<file path="config.mk">
export PLATFORM = ihp-sg13g2
export DESIGN_NAME = uart_tx
export DESIGN_NICKNAME = d
export VERILOG_FILES = /design/src/rtl/uart_tx.sv
export SDC_FILE = /design/constraint.sdc
export NUM_CORES = 1
export LEC_CHECK = 0
export ABC_CLOCK_PERIOD_IN_PS = 1200
export BUFFER_PORTS_ARGS = -buffer_cell sg13g2_buf_2
export CORE_AREA = 20 20 83 86
export DETAILED_ROUTE_END_ITERATION = 10
export DIE_AREA = 0 0 103 106
export MAX_ROUTING_LAYER = Metal4
export PLACE_DENSITY_LB_ADDON = 0.05
export SYNTH_ARGS = -nofsm -noshare
export SYNTH_HDL_FRONTEND = slang
export SYNTH_SLANG_ARGS = --single-unit
</file>
<file path="constraint.sdc">
create_clock -name clk_i -period 1.2 [get_ports clk_i]
set_input_delay 0.24 -clock clk_i [delete_from_list [all_inputs] [get_ports clk_i]]
set_output_delay 0.24 -clock clk_i [all_outputs]
set_load 0.01 [all_outputs]
</file>
<file path="src/rtl/uart_tx.sv">
// uart_tx: serial transmitter with valid/ready intake, optional parity and 1-2 stop bits.
module uart_tx #(
  parameter int N            = 8,
  parameter int CLKS_PER_BIT = 16,
  parameter int PARITY_EN    = 0,
  parameter int PARITY_ODD   = 0,
  parameter int STOP_BITS    = 1
) (
  input  logic         clk_i,
  input  logic         rst_i,
  input  logic [N-1:0] data_i,
  input  logic         valid_i,
  output logic         ready_o,
  output logic         tx_o,
  output logic         busy_o,
  output logic         done_o
);
  localparam logic [2:0] IDLE   = 3'd0;
  localparam logic [2:0] START  = 3'd1;
  localparam logic [2:0] DATA   = 3'd2;
  localparam logic [2:0] PARITY = 3'd3;
  localparam logic [2:0] STOP   = 3'd4;
  localparam int CW = $clog2(CLKS_PER_BIT);
  localparam int BW = $clog2(N);
  logic [2:0]    state;
  logic [CW-1:0] cnt;
  logic [BW-1:0] bit_idx;
  logic [N-1:0]  shreg;
  logic          tx, done, bit_end;
  assign bit_end = cnt == CW'(CLKS_PER_BIT - 1);
  assign ready_o = state == IDLE;
  assign busy_o  = !ready_o;
  assign tx_o    = tx;
  assign done_o  = done;
  // bit_idx walks data bits, then is reused to count stop bits
  always_ff @(posedge clk_i) begin
    if (rst_i) begin
      state   <= IDLE;
      cnt     <= '0;
      bit_idx <= '0;
      shreg   <= '0;
      tx      <= 1'b1;
      done    <= 1'b0;
    end else begin
      done <= 1'b0;
      cnt  <= (state == IDLE || bit_end) ? '0 : cnt + 1'b1;
      case (state)
        IDLE: if (valid_i) begin
          state <= START;
          shreg <= data_i;
          tx    <= 1'b0;
        end
        START: if (bit_end) begin
          state <= DATA;
          tx    <= shreg[0];
        end
        DATA: if (bit_end) begin
          if (bit_idx == BW'(N - 1)) begin
            bit_idx <= '0;
            state   <= (PARITY_EN != 0) ? PARITY : STOP;
            tx      <= (PARITY_EN != 0) ? (^shreg) ^ (PARITY_ODD != 0) : 1'b1;
          end else begin
            bit_idx <= bit_idx + 1'b1;
            tx      <= shreg[bit_idx + 1'b1];
          end
        end
        PARITY: if (bit_end) begin
          state <= STOP;
          tx    <= 1'b1;
        end
        STOP: if (bit_end) begin
          if (bit_idx == BW'(STOP_BITS - 1)) begin
            bit_idx <= '0;
            state   <= IDLE;
            done    <= 1'b1;
          end else begin
            bit_idx <= bit_idx + 1'b1;
          end
        end
        default: begin
          state <= IDLE;
          tx    <= 1'b1;
        end
      endcase
    end
  end
endmodule

</file>
<file path="ihp-sg13g2_excerpts/config.mk">
# Some lines of ihp-sg13g2/config.mk
# A value set with ?= is a default, which the design's own settings replace.
export DONT_USE_CELLS += \
sg13g2_lgcp_1 \
sg13g2_sighold \
sg13g2_slgcp_1 \
sg13g2_dfrbp_2
export IO_PLACER_V ?= Metal2
export IO_PLACER_H ?= Metal3
export CORE_MARGIN ?= 17.5
export PLACE_DENSITY ?= 0.65
export MIN_ROUTING_LAYER    ?= Metal2
export MAX_ROUTING_LAYER    ?= Metal5
</file>
<file path="ihp-sg13g2_excerpts/tech.lef">
# Some lines of ihp-sg13g2/lef/sg13g2_tech.lef
LAYER Metal1
  TYPE ROUTING ;
  DIRECTION HORIZONTAL ;
  PITCH 0.42 ;
  WIDTH 0.16 ;
END Metal1
LAYER Metal2
  TYPE ROUTING ;
  DIRECTION VERTICAL ;
  PITCH 0.48 ;
  WIDTH 0.20 ;
END Metal2
LAYER Metal3
  TYPE ROUTING ;
  DIRECTION HORIZONTAL ;
  PITCH 0.42 ;
  WIDTH 0.20 ;
END Metal3
LAYER Metal4
  TYPE ROUTING ;
  DIRECTION VERTICAL ;
  PITCH 0.48 ;
  WIDTH 0.20 ;
END Metal4
LAYER Metal5
  TYPE ROUTING ;
  DIRECTION HORIZONTAL ;
  PITCH 0.42 ;
  WIDTH 0.20 ;
END Metal5
# Some lines of ihp-sg13g2/lef/sg13g2_stdcell.lef
SITE CoreSite
  CLASS CORE ;
  SIZE 0.48 BY 3.78 ;
END CoreSite
</file>
<file path="ihp-sg13g2_excerpts/setRC.tcl">
# Some lines of ihp-sg13g2/setRC.tcl
# Resistance in kohm and capacitance in pF, per um of wire. Final timing uses extracted values instead.
set_layer_rc -layer Metal2 -resistance 2.53519E-03 -capacitance 1.69121E-04
set_layer_rc -layer Metal3 -resistance 1.54329E-03 -capacitance 1.82832E-04
set_layer_rc -layer Metal4 -resistance 6.31424E-04 -capacitance 1.66454E-04
set_layer_rc -layer Metal5 -resistance 6.84051E-04 -capacitance 8.57431E-05
set_wire_rc -signal -resistance 2.07259E-03 -capacitance 1.73072E-04
set_wire_rc -clock -resistance 2.48603E-03 -capacitance 1.44812E-04
</file>
<file path="ihp-sg13g2_excerpts/cells.lib">
/* An excerpt, not the whole library; the values are those that the flow read. It holds, for a
   selection of cell families, the type with the most total area after synthesis (run 1). It also
   covers part of the worst setup path after layout (run 1). Some of that path's arcs have their
   delay table, with only the index points near the path's slews and loads. The other tables are
   samples, cut to their first index points. Other cells, attributes and tables are omitted. */
/* ihp-sg13g2/lib/sg13g2_stdcell_typ_1p20V_25C.lib */
library (sg13g2_stdcell_typ_1p20V_25C) {
  delay_model : table_lookup;
  capacitive_load_unit (1,pf);
  leakage_power_unit : "1pW";
  time_unit : "1ns";
  voltage_unit : "1V";
  nom_temperature : 25;
  nom_voltage : 1.2;
  operating_conditions (sg13g2_stdcell_typ_1p20V_25C) {
    process : 1;
    temperature : 25;
    voltage : 1.2;
  }
  power_lut_template (POWER_7x7ds1) {
    variable_1 : input_transition_time;
    variable_2 : total_output_net_capacitance;
  }
  lu_table_template (TIMING_DELAY_7x7ds1) {
    variable_1 : input_net_transition;
    variable_2 : total_output_net_capacitance;
  }
  power_lut_template (passive_POWER_7x1ds1) {
    variable_1 : input_transition_time;
  }
  cell (sg13g2_a21oi_1) {
    area : 9.072;
    cell_leakage_power : 114.477;
    pin (Y) {
      direction : "output";
      function : "!((A1*A2)+B1)";
      timing () {
        related_pin : "A1";
        timing_sense : negative_unate;
        timing_type : combinational;
        cell_rise (TIMING_DELAY_7x7ds1) {
          index_1 ("0.0186, 0.0966, 0.174");
          index_2 ("0.001, 0.0234");
          values ( \
            "0.0469102, 0.178703", \
            "0.0726478, 0.211162", \
            "0.0867366, 0.238452" \
          );
        }
      }
    }
    pin (A1) {
      direction : "input";
      capacitance : 0.00301392;
      rise_capacitance : 0.00298592;
      fall_capacitance : 0.00304192;
    }
    pin (A2) {
      direction : "input";
      capacitance : 0.00304949;
      rise_capacitance : 0.00309582;
      fall_capacitance : 0.00300316;
    }
    pin (B1) {
      direction : "input";
      capacitance : 0.00287829;
      rise_capacitance : 0.0029488;
      fall_capacitance : 0.00280779;
    }
  }
  cell (sg13g2_buf_2) {
    area : 9.072;
    pin (X) {
      direction : "output";
      function : "A";
      timing () {
        related_pin : "A";
        timing_sense : positive_unate;
        timing_type : combinational;
        cell_fall (TIMING_DELAY_7x7ds1) {
          index_1 ("0.0186, 0.0966, 0.174");
          index_2 ("0.001, 0.0468");
          values ( \
            "0.0610477, 0.122568", \
            "0.0973287, 0.160149", \
            "0.121182, 0.185907" \
          );
        }
      }
    }
    pin (A) {
      direction : "input";
      capacitance : 0.00261926;
      rise_capacitance : 0.002663;
      fall_capacitance : 0.00257552;
    }
  }
  cell (sg13g2_dfrbpq_1) {
    area : 48.9888;
    cell_leakage_power : 510.516;
    pin (Q) {
      direction : "output";
      function : "IQ";
    }
    pin (CLK) {
      direction : "input";
      capacitance : 0.00276968;
      rise_capacitance : 0.00296935;
      fall_capacitance : 0.00253673;
      internal_power () {
        rise_power (passive_POWER_7x1ds1) {
          index_1 ("0.0186, 0.0966, 0.174");
          values ( \
            "0.0110468, 0.0106605, 0.0106869" \
          );
        }
      }
    }
    pin (D) {
      direction : "input";
      capacitance : 0.00141962;
      rise_capacitance : 0.00140953;
      fall_capacitance : 0.00142972;
    }
    pin (RESET_B) {
      direction : "input";
      capacitance : 0.00508666;
      rise_capacitance : 0.00509659;
      fall_capacitance : 0.00507838;
    }
    ff (IQ,IQN) {
      clear : "RESET_B'";
      clocked_on : "CLK";
      next_state : "D";
    }
  }
  cell (sg13g2_dfrbpq_2) {
    area : 50.8032;
    pin (Q) {
      direction : "output";
      function : "IQ";
      timing () {
        related_pin : "CLK";
        timing_sense : non_unate;
        timing_type : rising_edge;
        cell_rise (TIMING_DELAY_7x7ds1) {
          index_1 ("0.0186, 0.0966");
          index_2 ("0.001, 0.0468");
          values ( \
            "0.167479, 0.239245", \
            "0.205028, 0.276785" \
          );
        }
      }
    }
    pin (CLK) {
      direction : "input";
      capacitance : 0.00277906;
      rise_capacitance : 0.00297907;
      fall_capacitance : 0.00254571;
    }
    pin (D) {
      direction : "input";
      capacitance : 0.00142328;
      rise_capacitance : 0.00141333;
      fall_capacitance : 0.00143324;
    }
    pin (RESET_B) {
      direction : "input";
      capacitance : 0.00513072;
      rise_capacitance : 0.00514108;
      fall_capacitance : 0.00512209;
    }
    ff (IQ,IQN) {
      clear : "RESET_B'";
      clocked_on : "CLK";
      next_state : "D";
    }
  }
  cell (sg13g2_nand2_1) {
    area : 7.2576;
    cell_leakage_power : 81.2456;
    pin (Y) {
      direction : "output";
      function : "!(A*B)";
      internal_power () {
        related_pin : "B";
        rise_power (POWER_7x7ds1) {
          index_1 ("0.0186, 0.0966");
          index_2 ("0.001, 0.0234");
          values ( \
            "0.00191815, 0.00206323", \
            "0.00176814, 0.00192937" \
          );
        }
      }
    }
    pin (A) {
      direction : "input";
      capacitance : 0.00288593;
      rise_capacitance : 0.00292764;
      fall_capacitance : 0.00284422;
    }
    pin (B) {
      direction : "input";
      capacitance : 0.00297812;
      rise_capacitance : 0.00309603;
      fall_capacitance : 0.0028602;
    }
  }
  cell (sg13g2_nand4_1) {
    area : 10.8864;
    pin (Y) {
      direction : "output";
      function : "!(A*B*C*D)";
      timing () {
        related_pin : "B";
        timing_sense : negative_unate;
        timing_type : combinational;
        cell_fall (TIMING_DELAY_7x7ds1) {
          index_1 ("0.0186, 0.0966, 0.174");
          index_2 ("0.001, 0.0234, 0.039");
          values ( \
            "0.0712232, 0.249198, 0.371532", \
            "0.0971045, 0.281225, 0.404159", \
            "0.115536, 0.311595, 0.435433" \
          );
        }
      }
    }
    pin (A) {
      direction : "input";
      capacitance : 0.00287103;
      rise_capacitance : 0.00290247;
      fall_capacitance : 0.00283958;
    }
    pin (B) {
      direction : "input";
      capacitance : 0.00301034;
      rise_capacitance : 0.00310698;
      fall_capacitance : 0.00291369;
    }
    pin (C) {
      direction : "input";
      capacitance : 0.00302907;
      rise_capacitance : 0.00313842;
      fall_capacitance : 0.00291972;
    }
    pin (D) {
      direction : "input";
      capacitance : 0.00299934;
      rise_capacitance : 0.00312127;
      fall_capacitance : 0.00287742;
    }
  }
  cell (sg13g2_or4_1) {
    area : 14.5152;
    pin (X) {
      direction : "output";
      function : "(A+B+C+D)";
      timing () {
        related_pin : "D";
        timing_sense : positive_unate;
        timing_type : combinational;
        cell_fall (TIMING_DELAY_7x7ds1) {
          index_1 ("0.0186, 0.0966");
          index_2 ("0.001, 0.0234");
          values ( \
            "0.140717, 0.227439", \
            "0.166576, 0.253652" \
          );
        }
      }
    }
    pin (A) {
      direction : "input";
      capacitance : 0.00258785;
      rise_capacitance : 0.00260102;
      fall_capacitance : 0.00257468;
    }
    pin (B) {
      direction : "input";
      capacitance : 0.00249715;
      rise_capacitance : 0.00253225;
      fall_capacitance : 0.00246206;
    }
    pin (C) {
      direction : "input";
      capacitance : 0.00246439;
      rise_capacitance : 0.00251537;
      fall_capacitance : 0.00241342;
    }
    pin (D) {
      direction : "input";
      capacitance : 0.00238229;
      rise_capacitance : 0.00248657;
      fall_capacitance : 0.00227801;
    }
  }
}
</file>
After elaboration in Yosys (flattened, before gate mapping)

Cells that the tools add are included.

Flip-flop bits (word level): 20
Input port bits: 11
Output and inout port bits: 4
Word-level logic and storage cells: 57

Add/subtract/negate cells: 2
$lt $le $gt $ge: 1
Equality and inequality tests: 13
Multiplexer cells: 22
Bitwise logic cells: 2
Reductions and logical operators: 11

Operator list:

| operator                                                             | count |
|---|---|
| 3-bit two-way mux                                                    | 11 |
| 3-bit case mux with 5 select lines                                   | 1 |
| 2-bit inequality test, second input constant                         | 7 |
| 1-bit two-way mux                                                    | 7 |
| 7-bit AND reduction                                                  | 1 |
| 3-bit by 2-bit == test with 1-bit output, second input constant      | 2 |
| 3-bit == test, second input constant                                 | 2 |
| 3-bit logical NOT                                                    | 2 |
| 3-bit case mux with 2 select lines                                   | 1 |
| 1-bit case mux with 5 select lines                                   | 1 |
| 5-bit AND reduction                                                  | 1 |
| 4-bit by 1-bit adder with 4-bit output, second input constant        | 1 |
| 4-bit == test, second input constant                                 | 1 |
| 3-bit by 4-bit < comparator with 1-bit output, second input constant | 1 |
| 3-bit by 1-bit adder with 3-bit output, second input constant        | 1 |
| 1-bit binary-select mux with 3-bit select                            | 1 |
| 3-bit by 1-bit == test with 1-bit output, second input constant      | 1 |
| 3-bit AND reduction                                                  | 1 |
| 3-bit OR reduction                                                   | 1 |
| 1-bit inverter                                                       | 2 |
| 2-bit AND reduction                                                  | 1 |
| 2-bit nonzero test                                                   | 1 |
| 2-bit OR reduction                                                   | 1 |
| 1-bit logical NOT                                                    | 1 |
| 1-bit logical OR                                                     | 1 |

Depth between registers and ports, before layout

Gate-level depths: netlist (run 1).

Word-level depth: 6
Depth in mapped cells: 6
Mapped depth without buffers: 5

Least setup slack after synthesis (run 1)

Ideal clock, no wire load.

Kind: reg2reg
Start: register cnt[0]
End: register state[2]
Setup time: 0.127 ns
Arrival: 0.946 ns
Data required time: 1.073 ns
Path slack: 0.127 ns
Stages on the path, launching flop included: 6
Buffers on the path: 0
Clock period less this slack: 1.073 ns
Cells stage by stage: dfrbpq_1 -> nand4_1 -> o21ai_1 -> a221oi_1 -> or4_1 -> o21ai_1

Longest elaborated chain between the ends: 3
Elaborated cells between the ends (all ways): 6
Classes of those cells: 5 x eq/ne; 1 x reduce/logical

Ends and longest elaborated chain:

| element                         | RTL line | RTL |
|---|---|---|
| start, declared                 | 26       | `logic [CW-1:0] cnt;` |
| start signal, assigned          | 46       | `cnt <= (state == IDLE \|\| bit_end) ? '0 : cnt + 1'b1;` |
| 4-bit == test *                 | 30       | `assign bit_end = cnt == CW'(CLKS_PER_BIT - 1);` |
| 2-bit inequality test (no line) | -        |  |
| 7-bit AND reduction (no line) * | -        |  |
| end signal, assigned            | 60       | `state <= (PARITY_EN != 0) ? PARITY : STOP;` |
| end, declared                   | 25       | `logic [2:0] state;` |

Every way passes the cells marked *; elsewhere a longest branch is shown, timed or not.
A chain may end at the register's enable or synchronous reset.

Final worst setup path (run 1)

Start: register cnt[0]
End: register state[1]

The elaborated chain is that of the path after synthesis.

The excerpt's cells in the synthesized netlist (run 1)

Cells by type:

| cell                          | count | total area (um^2) |
|---|---|---|
| dfrbpq_1                      | 20    | 979.8 |
| nand2_1                       | 21    | 152.4 |
| a21oi_1                       | 12    | 108.9 |
| or4_1                         | 2     | 29.0 |
| nand4_1                       | 2     | 21.8 |
| buf_2                         | 2     | 18.1 |
| types not in the excerpt (19) | 64    | 598.7 |
| total                         | 123   | 1,908.7 |

Slew, load and delay along the final worst setup path (run 1)

With extracted wires. A load is pins plus wire; the timer also models wire resistance, so a delay can differ from the table's value at that load.

Kind: reg2reg
Clock arrival at the launching flip-flop: 0.1899 ns

Arc by arc:

| cell     | timing arc | edges      | input wire delay (ns) | slew at the input (ns) | fanout | output load (pF) | arc delay (ns) | arrival at the output (ns) |
|---|---|---|---|---|---|---|---|---|
| dfrbpq_2 | CLK->Q     | rise->rise | 0.0000                | 0.0556                 | 5      | 0.0204           | 0.2157         | 0.4056 |
| nand4_1  | B->Y       | rise->fall | 0.0001                | 0.0536                 | 1      | 0.0039           | 0.1066         | 0.5123 |
| buf_2    | A->X       | fall->fall | 0.0000                | 0.0840                 | 4      | 0.0145           | 0.1098         | 0.6221 |
| o21ai_1  | A2->Y      | fall->rise | 0.0002                | 0.0358                 | 2      | 0.0081           | 0.1154         | 0.7378 |
| a221oi_1 | B2->Y      | rise->fall | 0.0000                | 0.1130                 | 3      | 0.0121           | 0.1363         | 0.8741 |
| buf_1    | A->X       | fall->fall | 0.0001                | 0.1210                 | 1      | 0.0043           | 0.1001         | 0.9744 |
| or4_1    | D->X       | fall->fall | 0.0000                | 0.0266                 | 1      | 0.0042           | 0.1558         | 1.1302 |
| a21oi_1  | A1->Y      | fall->rise | 0.0000                | 0.0452                 | 1      | 0.0023           | 0.0636         | 1.1938 |

Arrival: 1.1938 ns
Data required time: 1.2762 ns
Path slack: 0.0824 ns

==> results of run 1 <==
[cell families (layout without fill, tap and decap cells)]
kind of cell / Yosys count / after routing / share of synthesized area, %
compound gates: 23 / 23 / 11.88
xor+xnor: 6 / 6 / 4.563
buf+inv: 15 / 43 / 5.228
flops: 20 / 20 / 51.33
mux: 1 / 1 / 0.9506
other cells: 1 / 20 / 0.3802
simple gates: 57 / 57 / 25.67
[layout by cell type (no fill, tap or decap), types with 2 or more instances in the layout]
master / instances
nand2_1: 21
tiehi: 20
buf_2: 20
dfrbpq_1: 17
buf_1: 16
a21oi_1: 12
nor2_1: 9
inv_1: 7
nand3_1: 7
o21ai_1: 6
nor3_1: 4
xor2_1: 4
nand2b_1: 3
dfrbpq_2: 3
and3_1: 2
nand4_1: 2
xnor2_1: 2
a22oi_1: 2
a221oi_1: 2
or4_1: 2
nor2b_1: 2
[power breakdown]
part	total, mW	internal [mW]	switching [mW]
combinational	0.127	0.0513	0.0754
clock	0.215	0.0828	0.132
sequential	0.951	0.937	0.0138
total	1.29	1.07	0.221
[through the flow]
step	TNS (ns)	setup slack (ns)	hold slack, ns
final	0	0.08237	0.2122
after global routing	-0.008942	-0.008942	0.1765
after CTS	0	0.06552	0.1986
after detailed placement	0	0.09067	0.2885
after global placement	0	0.1254	0.2865
after floorplan	0	0.1267	0.2755
[area by class of cell]
cell class,count,area share (%)
Sequential cell,20,42.86
Multi-Input combinational cell,87,36.23
Timing Repair Buffer,31,10.97
Tie cell,20,6.314
Clock buffer,5,1.973
Inverter,7,1.657
[worst max-delay path, cell delays in order (launching register included)]
cell and delay, ns:
dfrbpq_2 0.22, nand4_1 0.11, buf_2 0.11, o21ai_1 0.12, a221oi_1 0.14, buf_1 0.10, or4_1 0.16, a21oi_1 0.06
[flip-flops by register name, summed over array words and instances (netlist names)]
signal,cells
bit_idx,3
state,3
shreg,8
cnt,4
done_o,1
tx_o,1
[final timing paths]
| check | cells past startpoint | slack [ns] | endpoint | startpoint |
|---|---|---|---|---|
| worst min register to register | 1 | 0.29 | cnt[0] | cnt[0] |
| worst max register to register | 7 | 0.08 | state[1] | cnt[0] |
| worst min-delay path | 2 | 0.21 | state[1] | rst_i |
| worst max-delay path | 7 | 0.08 | state[1] | cnt[0] |
[repair_timing]
action	in CTS	in global routing
setup endpoints to repair	0	4
resized for setup	0	6
setup buffers	0	5
hold buffers	0	0
[layer usage]
layer   up-vias  wire length (um)  part of all wire, %  GRT usage, %
Metal1      503                 -                    -             -
Metal2      388              1635                   52         11.45
Metal3       27              1362                   43         6.847
Metal4        0               141                  4.5       0.09195
Metal5        -                 0                    0             -
==> metrics.md, run 1 <==
| Metric | Value |
|---|---|
| Outcome | `finished, final reports clean` |
| Period utilisation layout | `93.14%` |
| Total GRT Usage | `6.213%` |
| Peak VDD IR | `0.003560 V` |
| Post-synth top area share | `51.33%` |
| Setup Crit Path Kind | `reg -> reg` |
| Clock Sinks | `20` |
| Synth cell count leaders | `nand2_1, dfrbpq_1, a21oi_1` |
| Initial DRC Count | `59` |
| Total core area | `3774 um^2` |
| Wire per inst | `18.46 um` |
| Mapped Area | `1909 um^2` |
| Die Footprint | `10,920 um^2` |
| Primary FF master, synth | `dfrbpq_1` |
| Final instance count without filler cells | `170` |
| Placed Cells | `160` |
| YS warnings | `1` |
| Largest cells by area after synthesis | `dfrbpq_1, nand2_1, a21oi_1, nor2_1, nand3_1` |
| DRC viols | `0` |
| Post-Syn Instances | `123` |
| Cell accounting for the most synthesized area | `dfrbpq_1` |
| Flops & latches, synth | `20` |
| # Taps | `0` |
| CP max FO | `5` |
| Worst-path clk slew | `0.06 ns` |
| Routed Antenna Nets | `0` |
| Pwr dens | `562.3 nW/um^2` |
| Worst skew pair latency | `0.19 ns` |
| Area of the multi-input gates | `832.8 um^2` |
| Die Height | `106 um` |
| Final Hold Vio Count | `0` |
| Worst Skew | `0.009258 ns` |
| Syn Area/Cell | `15.52 um^2` |
| Final setup vio count | `0` |
| Total number of vias | `918` |
| DRT Pass-1 Iters | `4` |
| Max clock buf depth | `2` |
| Synth cell types | `25` |
| IO Pins | `15` |
| Layout Nets | `183` |
| Vias per cell | `5.400` |
| Die X | `103 um` |
| CTS H-tree lvls | `2` |
| Total grt overflow | `0` |
| Leakage power | `98.87 nW` |
| Most common cell in the synthesized netlist | `nand2_1` |
| Initial Util | `50.58%` |
| Largest net degree at the start of global routing | `9` |
| Cell row count | `16` |
| Crit path DAT | `1.19 ns` |
| CP Launch Type | `flip-flop` |
| Routed WL | `3139 um` |
| Share of cells above drive strength 1 | `14.71%` |
| N_diodes | `0` |
| Core Util, Final | `60.91%` |
| Clk root buf | `buf_2` |
| Final Critical Period | `1.118 ns` |
| Total CTS buffers | `5` |
| Area delta synth->final | `20.44%` |
| Vias in the first global route | `877` |
| Design Power | `1.293 mW` |
| First-pass GRT wire length | `5140 um` |
| Final GP Congestion | `0.6218` |
| Relative slew slack | `91.44%` |
| Max Cap Violations | `0` |
| Max-fanout violation count | `0` |
| Slew @ Worst Pin | `0.2145 ns` |
| DP HPWL | `2399 um` |
| Final Cell Area | `2299 um^2` |
| CP Capture Type | `flip-flop` |
| Register area share after synthesis | `51.33%` |
| Req. time, crit path | `1.28 ns` |
| Initial antenna violation count | `0` |
| Slew Viols, Final | `0` |
| Buffers on Ports | `14` |
| Sequential cell area | `985.2 um^2` |
| Fmax | `894.8 MHz` |
| Layout fillers | `211` |
| Dpl cell area | `2199 um^2` |
| CTS tree | `built` |
| Hold Crit Class | `in -> reg` |
Note: power is estimated with default switching activity, not from simulation.
==> run 2, diff against run 1 <==
ABC_AREA = 1   (was unset)
==> metrics.md, run 2 <==
| Metric | Value |
|---|---|
| First-pass GRT wire length | `5400 um` |
| Comb pwr share | `23.2%` |
| Total number of vias | `932` |
| Syn Area/Cell | `14.02 um^2` |
| Total GRT Usage | `6.335%` |
| CP max FO | `6` |
| Final setup vio count | `0` |
| Buffers on Ports | `14` |
| Top flop regs | `shreg x8, cnt x4` |
| Clock Sinks | `20` |
| Most frequent cells in the layout | `inv_1, nand2_1, dfrbpq_1, tiehi, buf_2` |
| Peak VDD IR | `0.006410 V` |
| CTS tree | `built` |
| Die Height | `106 um` |
| Worst skew pair latency | `0.20 ns` |
| DRC viols | `0` |
| Post-synth top area share | `51.77%` |
| Largest cells by area after synthesis | `dfrbpq_1, a21oi_1, nand2_1, o21ai_1, inv_1` |
| Die X | `103 um` |
| Slew @ Worst Pin | `0.1922 ns` |
| N_diodes | `0` |
| Critical path launch point | `bit_idx[1]` |
| Setup slack after layout | `0.1150 ns` |
| Slew Viols, Final | `0` |
| Synth cell types | `18` |
| Net Sw Frac | `24.84%` |
| Crit path to | `state[1]` |
| Total CTS buffers | `5` |
| CP Capture Type | `flip-flop` |
| Most common cell in the synthesized netlist | `inv_1` |
| Period utilisation layout | `90.42%` |
| Leakage power | `101.7 nW` |
| Max reg flops | `8` |
| Clk root buf | `buf_2` |
| Int Power | `1.313 mW` |
| Largest net degree at the start of global routing | `9` |
| Vias in the first global route | `941` |
| YS warnings | `1` |
| Max Cap Violations | `0` |
| Pre-CTS setup slack | `0.08736 ns` |
| Layout Nets | `194` |
| Final GP Congestion | `0.6002` |
| Most flops, register | `shreg` |
| Synth cell count leaders | `inv_1, nand2_1, dfrbpq_1` |
| Flops & latches, synth | `20` |
| Die Footprint | `10,920 um^2` |
| Hold Crit Depth | `2` |
| Worst-path clk slew | `0.06 ns` |
| DRT Pass-1 Iters | `4` |
| Worst r2r dst | `state[1]` |
| Most common cell after layout, fill and taps aside | `inv_1` |
| R2R Path Start | `bit_idx[1]` |
| Switch Pwr | `433.8 uW` |
| Hold Crit Class | `in -> reg` |
| Total core area | `3774 um^2` |
| Mapped Area | `1892 um^2` |
| Vias per cell | `5.149` |
| CTS H-tree lvls | `2` |
| Slack of the worst reg-to-reg path | `0.12 ns` |
| Final Hold Vio Count | `0` |
| Primary FF master, synth | `dfrbpq_1` |
| Fmax | `921.7 MHz` |
| IO Pins | `15` |
| Initial Util | `50.14%` |
| Worst Skew | `0.009905 ns` |
| Relative slew slack | `92.34%` |
| Pwr dens | `773.2 nW/um^2` |
| Total grt overflow | `0` |
| Max clock buf depth | `2` |
| Max-fanout violation count | `0` |
| WHS | `0.2157 ns` |
| Area delta synth->final | `19.37%` |
| Setup_tns | `0 ns` |
| Setup Crit Path Kind | `reg -> reg` |
| Reg2Reg Depth | `7` |
| Clock network power share | `12.7%` |
| Wire per inst | `17.01 um` |
| Cell accounting for the most synthesized area | `dfrbpq_1` |
| # Taps | `0` |
| Final Critical Period | `1.085 ns` |
| Outcome | `finished, final reports clean` |
| Cell row count | `16` |
| CP Launch Type | `flip-flop` |
| Req. time, crit path | `1.28 ns` |
| Share of cells above drive strength 1 | `13.81%` |
| Routed Antenna Nets | `0` |
| Initial DRC Count | `37` |
| DP HPWL | `2418 um` |
| Crit path DAT | `1.17 ns` |
| Flop pwr share | `64.1%` |
| Initial antenna violation count | `0` |
| Routed WL | `3079 um` |
| Register area share after synthesis | `51.77%` |
| Post-Syn Instances | `135` |
[run 2: logic make-up (layout without fill, tap and decap cells)]
| family | count (synthesis) | after routing | share of synthesized area, % |
|---|---|---|---|
| compound gates | 34 | 34 | 16.39 |
| buf+inv | 25 | 52 | 7.862 |
| flops | 20 | 20 | 51.77 |
| other cells | 1 | 20 | 0.3835 |
| simple gates | 55 | 55 | 23.59 |
[run 2: power groups by stage]
stage | Clock (mW) | Combinational, mW | Sequential, mW
final | 0.221 | 0.406 | 1.12
after global routing | 0.252 | 0.477 | 1.13
after CTS | 0.228 | 0.389 | 1.12
after detailed placement | 0 | 0.388 | 1.13
after global placement | 0 | 0.380 | 1.13
after floorplan | 0 | 0.266 | 1.13
[run 2: worst min path at each step]
stage,startpoint,end,slack (ns)
floorplan,cnt[0],cnt[0],0.26
global placement,cnt[0],cnt[0],0.27
detailed placement,cnt[0],cnt[0],0.27
CTS,rst_i,state[0],0.21
global route,rst_i,state[0],0.21
finish,rst_i,state[0],0.22
[run 2: critical path, stage by stage, from the launching register on]
cell	delay, ns
dfrbpq_1	0.24
inv_1	0.09
nand3_1	0.13
o21ai_1	0.18
nand3_1	0.14
buf_1	0.10
nor2_1	0.06
nor2_1	0.05
[run 2: timing repair]
action / in CTS / in global routing
endpoints found under the hold margin: 0 / 0
endpoints found under the setup margin: 0 / 3
setup buffers: 0 / 6
hold buffers: 0 / 0
resized for setup: 0 / 1
[run 2: area by class of cell]
type	instances	area, um^2
Timing Repair Buffer	24	199.6
Multi-Input combinational cell	89	763.9
Inverter	23	125.2
Tie cell	20	145.2
Sequential cell	20	979.8
Fill cell	210	1515
Clock buffer	5	45.36
[run 2: metrics by stage]
step / cells / power, mW / area (um^2) / util, %
after floorplan: 154 / 1.393 / 2030 / -
after global placement: 170 / 1.510 / 2163 / 57.31
after detailed placement: 170 / 1.522 / 2163 / 57.31
after CTS: 175 / 1.735 / 2208 / 58.51
after global routing: 181 / 1.856 / 2259 / 59.86
final: 181 / 1.747 / 2259 / 59.86
[run 2: per-layer routing]
metal   vias up  routed length [um]  GRT usage, %
Metal1      524                   -             -
Metal2      389                1707         12.18
Metal3       19                1282         6.682
Metal4        0                  89             0
Metal5        -                   0             -
